===== src/rtl/vga_frame_sync_if.sv =====
// Signal bundle between the game domain, the VGA timing source and the
// frame-stable shadow registers feeding the pixel generator.
interface vga_frame_sync_if #(
    parameter int unsigned N_OBS = 10
);
    logic                 vs_n;
    logic                 upd_toggle;
    logic [N_OBS*10-1:0]  obs_xl_in;
    logic [N_OBS*10-1:0]  obs_xr_in;
    logic [N_OBS*9-1:0]   obs_yu_in;
    logic [N_OBS*9-1:0]   obs_yd_in;
    logic [8:0]           player_y_in;
    logic [1:0]           gamemode_in;

    logic [N_OBS*10-1:0]  obs_xl_vga;
    logic [N_OBS*10-1:0]  obs_xr_vga;
    logic [N_OBS*9-1:0]   obs_yu_vga;
    logic [N_OBS*9-1:0]   obs_yd_vga;
    logic [8:0]           player_y_vga;
    logic [1:0]           gamemode_vga;
    logic                 frame_toggle;
    logic                 latch_pulse;
    logic [15:0]          frame_cnt;
    logic [7:0]           drop_cnt;
    logic [7:0]           overrun_cnt;

    modport master (
        output vs_n, upd_toggle, obs_xl_in, obs_xr_in, obs_yu_in, obs_yd_in,
               player_y_in, gamemode_in,
        input  obs_xl_vga, obs_xr_vga, obs_yu_vga, obs_yd_vga, player_y_vga,
               gamemode_vga, frame_toggle, latch_pulse, frame_cnt, drop_cnt,
               overrun_cnt
    );

    modport slave (
        input  vs_n, upd_toggle, obs_xl_in, obs_xr_in, obs_yu_in, obs_yd_in,
               player_y_in, gamemode_in,
        output obs_xl_vga, obs_xr_vga, obs_yu_vga, obs_yd_vga, player_y_vga,
               gamemode_vga, frame_toggle, latch_pulse, frame_cnt, drop_cnt,
               overrun_cnt
    );
endinterface


===== src/rtl/vga_frame_sync.sv =====
// Hands game state across to the VGA side once per frame, at vertical sync.
// Define VGA_FRAME_SYNC_STATS_EN to build the frame/drop/overrun counters.
module vga_frame_sync #(
    parameter int unsigned N_OBS       = 10,
    parameter int unsigned SYNC_STAGES = 2
) (
    input  logic                   clk,
    input  logic                   rst_n_debounced,
    vga_frame_sync_if.slave        bus
);

    typedef enum logic [1:0] {StIdle, StArmed, StLatch} state_e;

    localparam logic [N_OBS*10-1:0] XRst = {N_OBS{10'd700}};
    localparam logic [N_OBS*9-1:0]  YRst = {N_OBS{9'd500}};

    logic [SYNC_STAGES-1:0] vs_sync_q;
    logic [SYNC_STAGES-1:0] upd_sync_q;
    logic                   vs_prev_q;
    logic                   upd_prev_q;
    logic                   vs_s;
    logic                   upd_s;
    logic                   vsync_start;
    logic                   upd_event;

    state_e                 state_q;
    logic [N_OBS*10-1:0]    obs_xl_q;
    logic [N_OBS*10-1:0]    obs_xr_q;
    logic [N_OBS*9-1:0]     obs_yu_q;
    logic [N_OBS*9-1:0]     obs_yd_q;
    logic [8:0]             player_y_q;
    logic [1:0]             gamemode_q;
    logic                   frame_toggle_q;
    logic                   latch_pulse_q;

    // vs_n idles high, so its chain resets to 1 to avoid a false frame start.
    always_ff @(posedge clk or negedge rst_n_debounced) begin
        if (!rst_n_debounced) begin
            vs_sync_q  <= '1;
            upd_sync_q <= '0;
            vs_prev_q  <= 1'b1;
            upd_prev_q <= 1'b0;
        end else begin
            vs_sync_q  <= {vs_sync_q[SYNC_STAGES-2:0], bus.vs_n};
            upd_sync_q <= {upd_sync_q[SYNC_STAGES-2:0], bus.upd_toggle};
            vs_prev_q  <= vs_s;
            upd_prev_q <= upd_s;
        end
    end

    assign vs_s        = vs_sync_q[SYNC_STAGES-1];
    assign upd_s       = upd_sync_q[SYNC_STAGES-1];
    assign vsync_start = vs_prev_q & ~vs_s;
    assign upd_event   = upd_prev_q ^ upd_s;

    always_ff @(posedge clk or negedge rst_n_debounced) begin
        if (!rst_n_debounced) begin
            state_q        <= StIdle;
            obs_xl_q       <= XRst;
            obs_xr_q       <= XRst;
            obs_yu_q       <= YRst;
            obs_yd_q       <= YRst;
            player_y_q     <= 9'd240;
            gamemode_q     <= 2'd0;
            frame_toggle_q <= 1'b0;
            latch_pulse_q  <= 1'b0;
        end else begin
            latch_pulse_q <= 1'b0;
            if (vsync_start) begin
                frame_toggle_q <= ~frame_toggle_q;
            end
            case (state_q)
                StIdle: begin
                    if (vsync_start && upd_event) begin
                        state_q <= StLatch;
                    end else if (upd_event) begin
                        state_q <= StArmed;
                    end
                end
                StArmed: begin
                    if (vsync_start) begin
                        state_q <= StLatch;
                    end
                end
                StLatch: begin
                    // Game inputs are stable here: the last toggle is already synchronized.
                    obs_xl_q      <= bus.obs_xl_in;
                    obs_xr_q      <= bus.obs_xr_in;
                    obs_yu_q      <= bus.obs_yu_in;
                    obs_yd_q      <= bus.obs_yd_in;
                    player_y_q    <= bus.player_y_in;
                    gamemode_q    <= bus.gamemode_in;
                    latch_pulse_q <= 1'b1;
                    state_q       <= upd_event ? StArmed : StIdle;
                end
                default: state_q <= StIdle;
            endcase
        end
    end

    assign bus.obs_xl_vga   = obs_xl_q;
    assign bus.obs_xr_vga   = obs_xr_q;
    assign bus.obs_yu_vga   = obs_yu_q;
    assign bus.obs_yd_vga   = obs_yd_q;
    assign bus.player_y_vga = player_y_q;
    assign bus.gamemode_vga = gamemode_q;
    assign bus.frame_toggle = frame_toggle_q;
    assign bus.latch_pulse  = latch_pulse_q;

`ifdef VGA_FRAME_SYNC_STATS_EN
    logic [15:0] frame_cnt_q;
    logic [7:0]  drop_cnt_q;
    logic [7:0]  overrun_cnt_q;

    always_ff @(posedge clk or negedge rst_n_debounced) begin
        if (!rst_n_debounced) begin
            frame_cnt_q   <= '0;
            drop_cnt_q    <= '0;
            overrun_cnt_q <= '0;
        end else begin
            if (vsync_start) begin
                frame_cnt_q <= frame_cnt_q + 16'd1;
            end
            if (vsync_start && !upd_event && (state_q == StIdle) && (drop_cnt_q != 8'hff)) begin
                drop_cnt_q <= drop_cnt_q + 8'd1;
            end
            if (upd_event && (state_q == StArmed) && (overrun_cnt_q != 8'hff)) begin
                overrun_cnt_q <= overrun_cnt_q + 8'd1;
            end
        end
    end

    assign bus.frame_cnt   = frame_cnt_q;
    assign bus.drop_cnt    = drop_cnt_q;
    assign bus.overrun_cnt = overrun_cnt_q;
`else
    assign bus.frame_cnt   = '0;
    assign bus.drop_cnt    = '0;
    assign bus.overrun_cnt = '0;
`endif

endmodule


===== src/flat_wrapper.sv =====
// flat-port wrapper written by rule: the top's interface ports become plain ports
module vga_frame_sync_flat 
#(
    parameter int unsigned N_OBS       = 10,
    parameter int unsigned SYNC_STAGES = 2
)
  (clk, rst_n_debounced, bus_vs_n, bus_upd_toggle, bus_obs_xl_in, bus_obs_xr_in, bus_obs_yu_in, bus_obs_yd_in, bus_player_y_in, bus_gamemode_in, bus_obs_xl_vga, bus_obs_xr_vga, bus_obs_yu_vga, bus_obs_yd_vga, bus_player_y_vga, bus_gamemode_vga, bus_frame_toggle, bus_latch_pulse, bus_frame_cnt, bus_drop_cnt, bus_overrun_cnt);
  vga_frame_sync_if #(.N_OBS(N_OBS)) bus_i ();
  input  logic clk;
  input  logic rst_n_debounced;
  input wire logic [$bits(bus_i.vs_n)-1:0] bus_vs_n;
  input wire logic [$bits(bus_i.upd_toggle)-1:0] bus_upd_toggle;
  input wire logic [$bits(bus_i.obs_xl_in)-1:0] bus_obs_xl_in;
  input wire logic [$bits(bus_i.obs_xr_in)-1:0] bus_obs_xr_in;
  input wire logic [$bits(bus_i.obs_yu_in)-1:0] bus_obs_yu_in;
  input wire logic [$bits(bus_i.obs_yd_in)-1:0] bus_obs_yd_in;
  input wire logic [$bits(bus_i.player_y_in)-1:0] bus_player_y_in;
  input wire logic [$bits(bus_i.gamemode_in)-1:0] bus_gamemode_in;
  output wire logic [$bits(bus_i.obs_xl_vga)-1:0] bus_obs_xl_vga;
  output wire logic [$bits(bus_i.obs_xr_vga)-1:0] bus_obs_xr_vga;
  output wire logic [$bits(bus_i.obs_yu_vga)-1:0] bus_obs_yu_vga;
  output wire logic [$bits(bus_i.obs_yd_vga)-1:0] bus_obs_yd_vga;
  output wire logic [$bits(bus_i.player_y_vga)-1:0] bus_player_y_vga;
  output wire logic [$bits(bus_i.gamemode_vga)-1:0] bus_gamemode_vga;
  output wire logic [$bits(bus_i.frame_toggle)-1:0] bus_frame_toggle;
  output wire logic [$bits(bus_i.latch_pulse)-1:0] bus_latch_pulse;
  output wire logic [$bits(bus_i.frame_cnt)-1:0] bus_frame_cnt;
  output wire logic [$bits(bus_i.drop_cnt)-1:0] bus_drop_cnt;
  output wire logic [$bits(bus_i.overrun_cnt)-1:0] bus_overrun_cnt;
  assign bus_i.vs_n = bus_vs_n;
  assign bus_i.upd_toggle = bus_upd_toggle;
  assign bus_i.obs_xl_in = bus_obs_xl_in;
  assign bus_i.obs_xr_in = bus_obs_xr_in;
  assign bus_i.obs_yu_in = bus_obs_yu_in;
  assign bus_i.obs_yd_in = bus_obs_yd_in;
  assign bus_i.player_y_in = bus_player_y_in;
  assign bus_i.gamemode_in = bus_gamemode_in;
  assign bus_obs_xl_vga = bus_i.obs_xl_vga;
  assign bus_obs_xr_vga = bus_i.obs_xr_vga;
  assign bus_obs_yu_vga = bus_i.obs_yu_vga;
  assign bus_obs_yd_vga = bus_i.obs_yd_vga;
  assign bus_player_y_vga = bus_i.player_y_vga;
  assign bus_gamemode_vga = bus_i.gamemode_vga;
  assign bus_frame_toggle = bus_i.frame_toggle;
  assign bus_latch_pulse = bus_i.latch_pulse;
  assign bus_frame_cnt = bus_i.frame_cnt;
  assign bus_drop_cnt = bus_i.drop_cnt;
  assign bus_overrun_cnt = bus_i.overrun_cnt;
  vga_frame_sync #(.N_OBS(N_OBS), .SYNC_STAGES(SYNC_STAGES)) u_core (.clk(clk), .rst_n_debounced(rst_n_debounced), .bus(bus_i));
endmodule

===== config.mk =====
export PLATFORM = asap7
export DESIGN_NAME = vga_frame_sync_flat
export DESIGN_NICKNAME = d
export VERILOG_FILES = /design/src/rtl/vga_frame_sync_if.sv /design/src/rtl/vga_frame_sync.sv /design/src/flat_wrapper.sv
export SDC_FILE = /design/constraint.sdc
export NUM_CORES = 1
export LEC_CHECK = 0
export ABC_AREA = 0
export BUFFER_PORTS_ARGS = -buffer_cell BUFx2_ASAP7_75t_R
export CORE_MARGIN = 3
export CORE_UTILIZATION = 50
export CORNER = WC
export DETAILED_ROUTE_END_ITERATION = 8
export GPL_TIMING_DRIVEN = 0
export PLACE_DENSITY = 0.84
export REMOVE_ABC_BUFFERS = 1
export SYNTH_ARGS = -nofsm -noshare
export SYNTH_HDL_FRONTEND = slang
export SYNTH_SLANG_ARGS = --single-unit

===== constraint.sdc =====
# times in ps, capacitances in fF
create_clock -name clk -period 380 [get_ports clk]
set_input_delay 57 -clock clk [delete_from_list [all_inputs] [get_ports clk]]
set_output_delay 57 -clock clk [all_outputs]
set_load 5 [all_outputs]

Word level (Yosys, flattened, before mapping)
Index checks and enable logic that the tools add are counted.
{"block": "totals", "in_bits": 395, "reg_bits": 401}
{"block": "op_classes", "n_mux": 6, "reduce_logical": 3, "n_bitwise": 4, "n_eq_ne": 4}
{"cell": "$mux W2", "n": 3}
{"cell": "$pmux W2 S3", "n": 1}
{"cell": "$ne A3 B1 Y1 const B", "n": 1}
{"cell": "$eq A2 B1 Y1 const B", "n": 1}
{"cell": "$eq A2 B2 Y1 const B", "n": 1}
{"cell": "$logic_not A2 Y1", "n": 1}
{"cell": "$mux W1", "n": 2}
{"cell": "$ne A2 B1 Y1 const B", "n": 1}
{"cell": "$not A1 Y1", "n": 2}
{"cell": "$reduce_and A2 Y1", "n": 1}
{"cell": "$and A1 B1 Y1", "n": 1}
{"cell": "$logic_and A1 B1 Y1", "n": 1}
{"cell": "$xor A1 B1 Y1", "n": 1}

Depth between registers and ports, before layout
Gate-level depths: netlist of run 1.
{"block": "depth", "word_depth": 5, "mapped_depth": 5, "mapped_depth_nobuf": 3}

Worst setup path before layout of run 1
OpenSTA, ideal clock, no wires.
{"block": "synth_timing", "path_type": "reg-to-reg", "startpoint": "register u_core.state_q[1]", "endpoint": "register u_core.gamemode_q[0] (netlist: u_core.bus.gamemode_vga[0])", "path_stages_with_launch": 6, "setup_slack_ps": 60.0, "required_ps": 345.7, "period_less_slack_ps": 320.0, "n_path_buf": 2, "t_arrival_ps": 285.6, "cell_sequence": "DFFASRHQNx1 INVx3 BUFx3 BUFx2 AND3x1 AO21x2"}
{"block": "synth_via", "elab_chain_len": 1}
{"item": "from (decl)", "line": "vga_frame_sync.sv:26", "rtl": "state_e state_q;"}
{"item": "from (signal assigned)", "line": "vga_frame_sync.sv:58", "rtl": "state_q <= StIdle;"}
{"item": "from (signal assigned)", "line": "vga_frame_sync.sv:75", "rtl": "state_q <= StLatch;"}
{"item": "from (signal assigned)", "line": "vga_frame_sync.sv:77", "rtl": "state_q <= StArmed;"}
{"item": "$eq A2 B2 Y1", "line": "vga_frame_sync.sv:72", "rtl": "case (state_q)"}
{"item": "to (signal assigned)", "line": "vga_frame_sync.sv:92", "rtl": "gamemode_q <= bus.gamemode_in;"}
{"item": "to (decl)", "line": "vga_frame_sync.sv:32", "rtl": "logic [1:0] gamemode_q;"}
No other way between the ends.
A chain may end at the register's enable or synchronous reset.

Final worst setup path of run 1
{"block": "layout_timing", "startpoint": "register u_core.state_q[0]", "endpoint": "register u_core.obs_xl_q[61] (netlist: u_core.bus.obs_xl_vga[61])"}
{"block": "layout_via", "elab_chain_len": 1}
{"item": "$eq A2 B2 Y1", "line": "vga_frame_sync.sv:72"}
{"item": "to (signal assigned)", "line": "vga_frame_sync.sv:59", "rtl": "obs_xl_q <= XRst;"}
{"item": "to (signal assigned)", "line": "vga_frame_sync.sv:87", "rtl": "obs_xl_q <= bus.obs_xl_in;"}
{"item": "to (decl)", "line": "vga_frame_sync.sv:27", "rtl": "logic [N_OBS*10-1:0] obs_xl_q;"}
No other way between the ends.

==> results of run 1 <==
-- layout by cell type, fill, tap and decap left out, types with 4 or more instances in the layout --
master       count
BUFx6f          27
BUFx4            5
TIELOx1         32
AO21x1          16
BUFx3           12
OA21x2           4
INVx3            8
DFFASRHQNx1    401
TIEHIx1        401
BUFx8            8
AND3x1         388
BUFx24          10
BUFx12f         64
INVx1          398
BUFx2         1495
AO21x2         375
BUFx16f         34
-- per-stage QoR --
stage | setup TNS (ps) | instance area (um2) | std cells
global placement | -2106890 | 326 | 2976
CTS | -5078 | 405 | 3748
global route | -9802 | 419 | 3863
floorplan | -1111870 | 263 | 2023
detailed placement | -73579 | 340 | 3041
finish | -7872 | 419 | 3863
-- worst paths after layout --
path,endpoint,start
min in group asynchronous,u_core.state_q[0],rst_n_debounced
min,u_core.bus.obs_yd_vga[40],bus_obs_yd_in[40]
max,u_core.bus.obs_xl_vga[61],u_core.state_q[0]
max reg2reg,u_core.bus.obs_xl_vga[61],u_core.state_q[0]
min reg2reg,u_core.upd_sync_q[1],u_core.upd_sync_q[0]
max in group asynchronous,u_core.bus.obs_xl_vga[44],rst_n_debounced
-- cell type report --
class / instances / area, um2
inverters: 399 / 17.8
repair buffers: 1629 / 141
clock inverters: 9 / 0.933
multi-input cells: 790 / 74.9
well taps: 166 / 4.84
tie cells: 433 / 18.9
flip-flops and latches: 401 / 152
repair inverters: 4 / 0.394
clock buffers: 32 / 8.03
fillers: 1282 / 90.6
-- registers in the layout, indices dropped and copies added (netlist names) --
name	count
u_core.vs_sync_q	2
u_core.bus.obs_xl_vga	100
u_core.upd_sync_q	2
u_core.upd_prev_q	1
u_core.bus.obs_yu_vga	90
u_core.bus.gamemode_vga	2
u_core.vs_prev_q	1
u_core.bus.frame_toggle	1
u_core.bus.player_y_vga	9
u_core.bus.obs_yd_vga	90
u_core.state_q	2
u_core.bus.obs_xr_vga	100
u_core.bus.latch_pulse	1
-- logic make-up after synthesis --
logic type             Yosys count  share of synthesized area [%]
flip-flops                     401                           58.5
other                            2                         0.0337
XOR/XNOR                         2                          0.123
buffers and inverters          562                           12.7
AO/OA/AOI/OAI                  396                           15.5
AND/OR/NAND/NOR                392                           13.2
-- report_power, final --
part | leakage [uW] | switching [uW] | internal, uW
Combinational | 3.67 | 1620 | 985
Clock | 0.182 | 358 | 353
Sequential | 0.910 | 163 | 1450
Total | 4.76 | 2140 | 2790
-- synth_stat cells, drive strengths merged --
| library cell | number | share of area, % |
|---|---|---|
| AND3 | 388 | 13 |
| AO21 | 391 | 15 |
| BUF | 163 | 6.0 |
| DFFASRHQN | 401 | 58 |
| INV | 399 | 6.7 |
| NAND2 | 2 | 0.090 |
| NOR2 | 1 | 0.034 |
| OA21 | 4 | 0.16 |
| OA211 | 1 | 0.045 |
| OR3 | 1 | 0.034 |
| TIEHI | 1 | 0.017 |
| TIELO | 1 | 0.017 |
| XNOR2 | 2 | 0.12 |
-- timing repair --
item,in CTS,in global routing
hold endpoints to repair,475,76
hold buffers,607,76
gates resized for setup,80,74
endpoints found under the setup margin,393,395
setup buffers,33,23
pin swaps,44,48
gates cloned,28,18
-- critical path: stages, from the launching register on --
cell and delay (ps):
DFFASRHQNx1 100, BUFx3 43, BUFx6f 29, BUFx6f 32
BUFx12f 32, BUFx6f 32, BUFx6f 36, AND3x1 48
AO21x2 31
-- layer usage --
metal,up-vias,share of wire (%)
M5,21,11
M7,-,0.11
M3,5164,45
M1,8920,-
M6,8,0.19
M4,973,23
M2,14600,21
==> results.sh, run 1 <==
export IMPL_worst_ir_drop_vdd_v=0.00788
export IMPL_pin_count=820
export IMPL_grt_use_m3_pct=33.1
export IMPL_timing_final_crit_period_ps=426
export IMPL_wl_mm=14.0
export IMPL_worst_slew_margin_rel_pct=24.9
export IMPL_track_usage_pct=17.1
export IMPL_hold_path_depth=4
export IMPL_syn_inst=1755
export IMPL_place_hpwl_mm=7.43
export IMPL_worstMarginPinSlew_ps=240
export IMPL_synth_cell_area_um2=260
export IMPL_wire_length_of_the_first_global_routing_pass_mm=17.2
export IMPL_cts_num_sinks=401
export IMPL_maximum_number_of_pins_on_one_net_before_global_route_repair=63
export IMPL_fin_crit_sh_pct=112
export IMPL_core_area_um2=509
export IMPL_placer_congestion=0.595
export IMPL_rows=83
export IMPL_crit_fanout=15
export IMPL_setup_viol=380
export IMPL_grt_util_m4_pct=11.7
export IMPL_first_iter_violations=1282
export IMPL_post_place_ws_ps=-278
export IMPL_hp_class="primary input to flop"
export IMPL_synth_warning_count=1
export IMPL_route_detailed_vias_per_inst=7.68
export IMPL_io_buffers=787
export IMPL_pwr_density_cell_nw_per_um2=11800
export IMPL_dr_wl_m3_mm=6.34
export IMPL_dr_pass1_iterations=4
export IMPL_max_clock_freq_mhz=2340
export IMPL_routedLengthm2_mm=2.94
export IMPL_die_y_um=28.8
export IMPL_vias=29700
export IMPL_report_final_hold_viol_count=0
export IMPL_rsz0062_at_grt="yes"
export IMPL_worst_endpoint_arrival_ps=530
export IMPL_post_route_cells_drive_above_1_share_pct=55.7
export IMPL_post_synthesis_register_bit_count=401
export IMPL_critPathKind="flop to flop"
export IMPL_timing_critical_path_required_ps=484
export IMPL_clock_transition_at_the_registers_of_the_reported_paths_ps=28
export IMPL_synth_sequential_area_ratio_pct=58.5
export IMPL_starting_density_of_the_core_pct=51.0
export IMPL_first_global_vias=25200
export IMPL_clk_path_buf_depth=3
export IMPL_cts_buffers_inserted=23
export IMPL_ant_nets=0
export IMPL_globalRoute_busiestLayer="M3"
export IMPL_syn_avg_cell_area_um2=0.148
export IMPL_status="complete, but fails checks"
export IMPL_max_cap_violations=0
export IMPL_ctsHtreeMaxLevel=1
export IMPL_clock_tree_root_cell="BUFx8"
export IMPL_drc=0
export IMPL_insertion_delay_ps=136
export IMPL_ff2ff_setup_slack_ps=-46
export IMPL_worstRegToRegCells=8
export IMPL_die_area_um2=829
export IMPL_diodes=0
export IMPL_setup_ws_ps=-46.5
export IMPL_endpoint_kind="flop"
export IMPL_drv_slew=0
export IMPL_totalPowerFinal_uw=4940
export IMPL_grt_m2_usage_pct=30.2
export IMPL_failed_checks="setup timing"
export IMPL_power_leakage_uw=4.76
export IMPL_area_growth_syn_to_fin_pct=61.1
export IMPL_die_w_um=28.8
export IMPL_detail_route_wl_per_cell_um=3.62
export IMPL_tritoncts_clock_tree="done"
export IMPL_wl_m4_mm=3.19
export IMPL_startpoint_class="flop"
export IMPL_clock_skew_final_ps=14.9
export IMPL_grt_overflow_total=0
export IMPL_synthDistinctLibCells=19
export IMPL_hold_slack_ps=2.87
export IMPL_finish_net_count=4076
export IMPL_finalCoreUtilization_pct=82.2
Note: power is estimated with default switching activity, not from simulation.
==> run 2, diff against run 1 <==
- CORE_UTILIZATION: 50 -> 45
- CTS_CLUSTER_DIAMETER: default -> 40
- PLACE_DENSITY: 0.84 -> 0.8
- clock period: 380 -> 340 ps (I/O delays scaled with it)
==> results.sh, run 2 (synthesis gave the netlist of run 1 again) <==
export IMPL_worst_hold_endpoint="u_core.bus.obs_xr_vga[36]"
export IMPL_startpoint_class="flop"
export IMPL_power_combinational_fraction_pct=58.3
export IMPL_die_w_um=30.0
export IMPL_wl_mm=16.3
export IMPL_drv_slew=0
export IMPL_first_iter_violations=1318
export IMPL_timing_critical_path_mode_cell="BUFx12f"
export IMPL_setup_viol=768
export IMPL_timing_critical_path_required_ps=438
export IMPL_post_place_ws_ps=-230
export IMPL_critPathKind="flop to flop"
export IMPL_family_of_cells_with_the_greatest_summed_delay_on_the_critical_path="buffers and inverters"
export IMPL_grt_util_m4_pct=9.97
export IMPL_maximum_number_of_pins_on_one_net_before_global_route_repair=109
export IMPL_clock_skew_final_ps=13.3
export IMPL_wire_length_of_the_first_global_routing_pass_mm=16.7
export IMPL_timing_final_crit_period_ps=459
export IMPL_power_leakage_uw=6.22
export IMPL_grt_overflow_total=0
export IMPL_power_sequential_fraction_pct=28.7
export IMPL_cpPeakStageDelay_ps=103
export IMPL_worstMarginPinSlew_ps=139
export IMPL_post_route_cells_drive_above_1_share_pct=63.0
export IMPL_rsz0062_at_grt="yes"
export IMPL_status="complete, but fails checks"
export IMPL_worst_endpoint_arrival_ps=557
export IMPL_grt_m2_usage_pct=27.7
export IMPL_pwr_share_clk_pct=13.0
export IMPL_dr_pass1_iterations=5
export IMPL_core_area_um2=570
export IMPL_detail_route_wl_per_cell_um=3.79
export IMPL_starting_density_of_the_core_pct=45.6
export IMPL_cts_buffers_inserted=23
export IMPL_die_y_um=30.0
export IMPL_layout_cells_most_common_list="1449 x BUFx2, 401 x DFFASRHQNx1, 401 x TIEHIx1"
export IMPL_placer_congestion=0.591
export IMPL_report_final_hold_viol_count=0
export IMPL_max_cap_violations=0
export IMPL_final_fill_count=1232
export IMPL_rr_startpoint="u_core.state_q[0]"
export IMPL_hp_class="primary input to flop"
export IMPL_setup_tns_ps=-34795
export IMPL_area_growth_syn_to_fin_pct=84.2
export IMPL_fin_crit_sh_pct=135
export IMPL_die_area_um2=902
export IMPL_diodes=0
export IMPL_hold_slack_ps=3.50
export IMPL_place_hpwl_mm=7.29
export IMPL_track_usage_pct=15.2
export IMPL_hold_path_depth=4
export IMPL_worstRegToRegCells=11
export IMPL_finish_net_count=4513
export IMPL_internal_power_uw=3770
export IMPL_vias=33400
export IMPL_pin_count=820
export IMPL_combined_flip_flop_and_latch_cell_area_um2=152
export IMPL_ordered_list_of_cells_on_the_worst_path="BUFx6f, BUFx12f, BUFx12f, BUFx12f, BUFx12f, BUFx12f, BUFx12f, BUFx12f, BUFx12f, AND3x1, AO21x1"
export IMPL_multi_input_area_um2=75.0
export IMPL_crit_slowest_cell="DFFASRHQNx1"
export IMPL_clock_transition_at_the_registers_of_the_reported_paths_ps=26
export IMPL_ff2ff_setup_slack_ps=-119
export IMPL_grt_use_m3_pct=29.4
export IMPL_clock_tree_root_cell="BUFx8"
export IMPL_setup_ws_ps=-119
export IMPL_r2r_end="u_core.bus.gamemode_vga[1]"
export IMPL_clk_path_buf_depth=3
export IMPL_pwr_density_cell_nw_per_um2=13400
export IMPL_worst_slew_margin_rel_pct=56.7
export IMPL_net_load_switching_power_uw=2660
export IMPL_critPathBufInv=9
export IMPL_first_global_vias=25100
export IMPL_max_clock_freq_mhz=2180
export IMPL_tritoncts_clock_tree="done"
export IMPL_failed_checks="setup timing"
export IMPL_globalRoute_busiestLayer="M3"
export IMPL_min_delay_start="bus_obs_xr_in[36]"
export IMPL_netSwitchingFraction_pct=41.4
export IMPL_io_buffers=787
export IMPL_worst_ir_drop_vdd_v=0.00563
export IMPL_route_detailed_vias_per_inst=7.75
export IMPL_rows=88
export IMPL_insertion_delay_ps=136
export IMPL_drc=0
export IMPL_crit_fanout=7
export IMPL_cts_num_sinks=401
export IMPL_ctsHtreeMaxLevel=1
export IMPL_ant_nets=0
export IMPL_mostFrequentLayoutCell="BUFx2"
export IMPL_endpoint_kind="flop"
[run 2: cell count changes in the layout (fill, tap and decap cells not counted), moves of 6 or more]
cell	change
BUFx12f	+63
INVx1	-109
BUFx4f	+6
INVx3	-6
BUFx3	+279
INVx2	+108
BUFx2	-46
BUFx6f	+133
[run 2: worst max-delay path by stage]
stage / start / cells past startpoint / to
after floorplan: u_core.state_q[0] / 2 / u_core.bus.gamemode_vga[0]
after global placement: u_core.state_q[0] / 2 / u_core.bus.obs_yu_vga[31]
after detailed placement: u_core.state_q[0] / 11 / u_core.bus.obs_yd_vga[88]
after CTS: u_core.state_q[0] / 11 / u_core.bus.obs_yd_vga[53]
after global routing: u_core.state_q[0] / 11 / u_core.bus.obs_xr_vga[76]
final: u_core.state_q[0] / 11 / u_core.bus.gamemode_vga[1]
[run 2: power by group through the flow]
stage                     Sequential [uW]  Clock [uW]  Combinational [uW]
final                                1850         835                3750
after global routing                 1850         845                3790
after CTS                            1750         800                2780
after detailed placement             1770           0                2520
after global placement               1420           0                1550
after floorplan                      1500           0                1220
[run 2: worst register-to-register path, delay by kind of cell, from the launching register on]
kind,cells,stage delay (ps)
flip-flops,1,103
AND/OR/NAND/NOR,1,41
AO/OA/AOI/OAI,1,35
buffers and inverters,9,243
[run 2: cell type report]
type                       instances  area share, %
clock buffer                      35           1.83
clock inverter                     4         0.0822
tie                              433           3.96
timing repair buffer            2065           41.4
inverter                         399           4.06
timing repair inverter             5          0.131
tap                              176           1.07
multi-input combinational        790           15.7
sequential                       401           31.7
[run 2: stage by stage]
stage                     util, %  area (um2)  cells  total power (uW)
after floorplan                 -         263   2023              2710
after global placement       57.2         326   2986              2970
after detailed placement     59.7         340   3051              4290
after CTS                    73.0         416   3829              5330
after global routing         84.1         479   4308              6480
final                        84.1         479   4308              6430
[run 2: per-layer routing]
| layer | vias to the layer above | part of all wire (%) | wire, um |
|---|---|---|---|
| M6 | 8 | 0.12 | 20 |
| M7 | - | 0.16 | 26 |
| M5 | 28 | 11 | 1750 |
| M2 | 16400 | 21 | 3420 |
| M4 | 1206 | 23 | 3690 |
| M1 | 9792 | - | - |
| M3 | 5944 | 45 | 7440 |
[run 2: what timing repair did]
action	in CTS	in global routing
endpoints found under the hold margin	439	208
hold buffers	639	139
gates cloned	35	52
endpoints found under the setup margin	784	820
setup buffers	65	301
pin swaps	55	152
==> run 3, diff against run 2 <==
- CORE_UTILIZATION: 45 -> 46
- CTS_BUF_LIST: default -> BUFx2_ASAP7_75t_R BUFx4_ASAP7_75t_R BUFx8_ASAP7_75t_R
- PLACE_DENSITY: 0.8 -> 0.81
- SETUP_SLACK_MARGIN: default -> 15.0
==> results.sh, run 3 (synthesis gave the netlist of run 1 again) <==
export IMPL_status="complete, but fails checks"
export IMPL_failed_checks="setup timing"
export IMPL_finalCoreUtilization_pct=74.2
export IMPL_track_usage_pct=15.0
export IMPL_dr_pass1_iterations=5
export IMPL_ant_nets=0
export IMPL_max_clock_freq_mhz=2130
export IMPL_pin_count=820
export IMPL_fin_crit_sh_pct=138
export IMPL_r2r_end="u_core.bus.obs_yd_vga[56]"
export IMPL_worst_slew_margin_rel_pct=53.2
export IMPL_ctsHtreeMaxLevel=2
export IMPL_diodes=0
export IMPL_core_area_um2=557
export IMPL_clock_tree_root_cell="BUFx8"
export IMPL_hp_class="primary input to flop"
export IMPL_rsz0062_at_grt="yes"
export IMPL_rr_startpoint="u_core.state_q[0]"
export IMPL_starting_density_of_the_core_pct=46.7
export IMPL_finish_net_count=3918
export IMPL_post_route_cells_drive_above_1_share_pct=53.9
export IMPL_timing_critical_path_required_ps=451
export IMPL_power_leakage_uw=4.73
export IMPL_worstMarginPinSlew_ps=150
export IMPL_wl_mm=12.4
export IMPL_ff2ff_setup_slack_ps=-129
export IMPL_rows=87
export IMPL_route_detailed_vias_per_inst=7.32
export IMPL_crit_start="u_core.state_q[0]"
export IMPL_drc=0
export IMPL_dr_wl_m3_mm=5.65
export IMPL_hold_path_depth=4
export IMPL_clk_path_buf_depth=3
export IMPL_worst_ir_drop_vdd_v=0.00506
export IMPL_die_area_um2=886
export IMPL_wl_m4_mm=2.67
export IMPL_tritoncts_clock_tree="done"
export IMPL_crit_fanout=7
export IMPL_maximum_number_of_pins_on_one_net_before_global_route_repair=66
export IMPL_detail_route_wl_per_cell_um=3.32
export IMPL_cts_num_sinks=401
export IMPL_routedLengthm2_mm=2.84
export IMPL_die_w_um=29.8
export IMPL_layout_cells_most_common_list="1297 x BUFx2, 401 x DFFASRHQNx1, 401 x TIEHIx1"
export IMPL_die_y_um=29.8
export IMPL_first_global_vias=24400
export IMPL_worst_hold_endpoint="u_core.bus.obs_xr_vga[62]"
export IMPL_clock_transition_at_the_registers_of_the_reported_paths_ps=24
export IMPL_timing_final_crit_period_ps=469
export IMPL_vias=27300
export IMPL_pwr_density_cell_nw_per_um2=13500
export IMPL_worstRegToRegCells=12
export IMPL_max_cap_violations=0
export IMPL_drv_slew=0
export IMPL_place_hpwl_mm=7.27
export IMPL_critPathKind="flop to flop"
export IMPL_final_fill_count=1614
export IMPL_worst_endpoint_arrival_ps=579
export IMPL_first_iter_violations=815
export IMPL_placer_congestion=0.589
export IMPL_min_delay_start="bus_obs_xr_in[62]"
export IMPL_grt_overflow_total=0
export IMPL_io_buffers=787
export IMPL_clock_skew_final_ps=8.75
export IMPL_report_final_hold_viol_count=0
export IMPL_setup_viol=552
export IMPL_area_growth_syn_to_fin_pct=59.0
export IMPL_cts_buffers_inserted=48
export IMPL_insertion_delay_ps=123
export IMPL_setup_ws_ps=-129
export IMPL_mostFrequentLayoutCell="BUFx2"
export IMPL_wire_length_of_the_first_global_routing_pass_mm=16.3
export IMPL_startpoint_class="flop"
export IMPL_setup_tns_ps=-33541
export IMPL_endpoint_kind="flop"
-- run 3: area by class of cell --
class                   count  area, um2  area share, %
repair inverters            5      0.598          0.145
well taps                 174       5.07           1.23
flip-flops and latches    401        152           36.8
clock inverters            10      0.612          0.148
repair buffers           1445        131           31.8
tie cells                 433       18.9           4.58
inverters                 399       17.8           4.32
clock buffers              76       11.9           2.87
multi-input cells         790       74.9           18.1
-- run 3: per-stage QoR --
step | setup slack, ps | power [uW] | hold WS (ps) | area, um2 | cells
after floorplan | -2871 | 2710 | 8.16 | 263 | 2023
after global placement | -3958 | 2980 | 58.5 | 326 | 2984
after detailed placement | -308 | 4290 | 58.7 | 340 | 3048
after CTS | -108 | 5390 | 0.0253 | 406 | 3666
after global routing | -136 | 5680 | -2.27 | 413 | 3733
final | -129 | 5580 | 5.97 | 413 | 3733
-- run 3: worst max path at each step --
stage / to / slack [ps] / cells past startpoint
after floorplan: u_core.bus.gamemode_vga[0] / -2871 / 2
after global placement: u_core.bus.obs_xl_vga[25] / -3958 / 2
after detailed placement: u_core.bus.obs_yu_vga[13] / -308 / 8
after CTS: u_core.bus.obs_xr_vga[29] / -108 / 12
after global routing: u_core.bus.obs_yd_vga[56] / -136 / 12
final: u_core.bus.obs_yd_vga[56] / -129 / 12
-- run 3: routing by layer --
layer	up-vias	GRT usage, %	share of wire (%)
M7	-	0	0
M6	0	0	0.040
M5	6	8.44	10
M4	809	10.0	21
M3	4085	29.0	46
M2	13800	27.1	23
M1	8624	-	-
-- run 3: critical path, cell delays in order (launching register included) --
cell and delay, ps:
DFFASRHQNx1 103, BUFx6f 40, BUFx12f 26, BUFx12f 25, BUFx12f 25, BUFx12f 24, BUFx12f 25, BUFx12f 24
BUFx12f 26, BUFx12f 30, BUFx12f 29, AND3x1 27, AO21x2 44
-- run 3: report_power, final --
group	switching, uW	internal, uW
combinational	1740	1130
sequential	156	1620
clock	407	518
total	2310	3260
-- run 3: repair_timing --
| action | 4_1_cts | 5_1_grt |
|---|---|---|
| endpoints found under the hold margin | 458 | 59 |
| setup buffers | 69 | 8 |
| gates cloned | 51 | 3 |
| setup endpoints to repair | 786 | 787 |
| pin swaps | 98 | 9 |
| hold buffers | 413 | 59 |
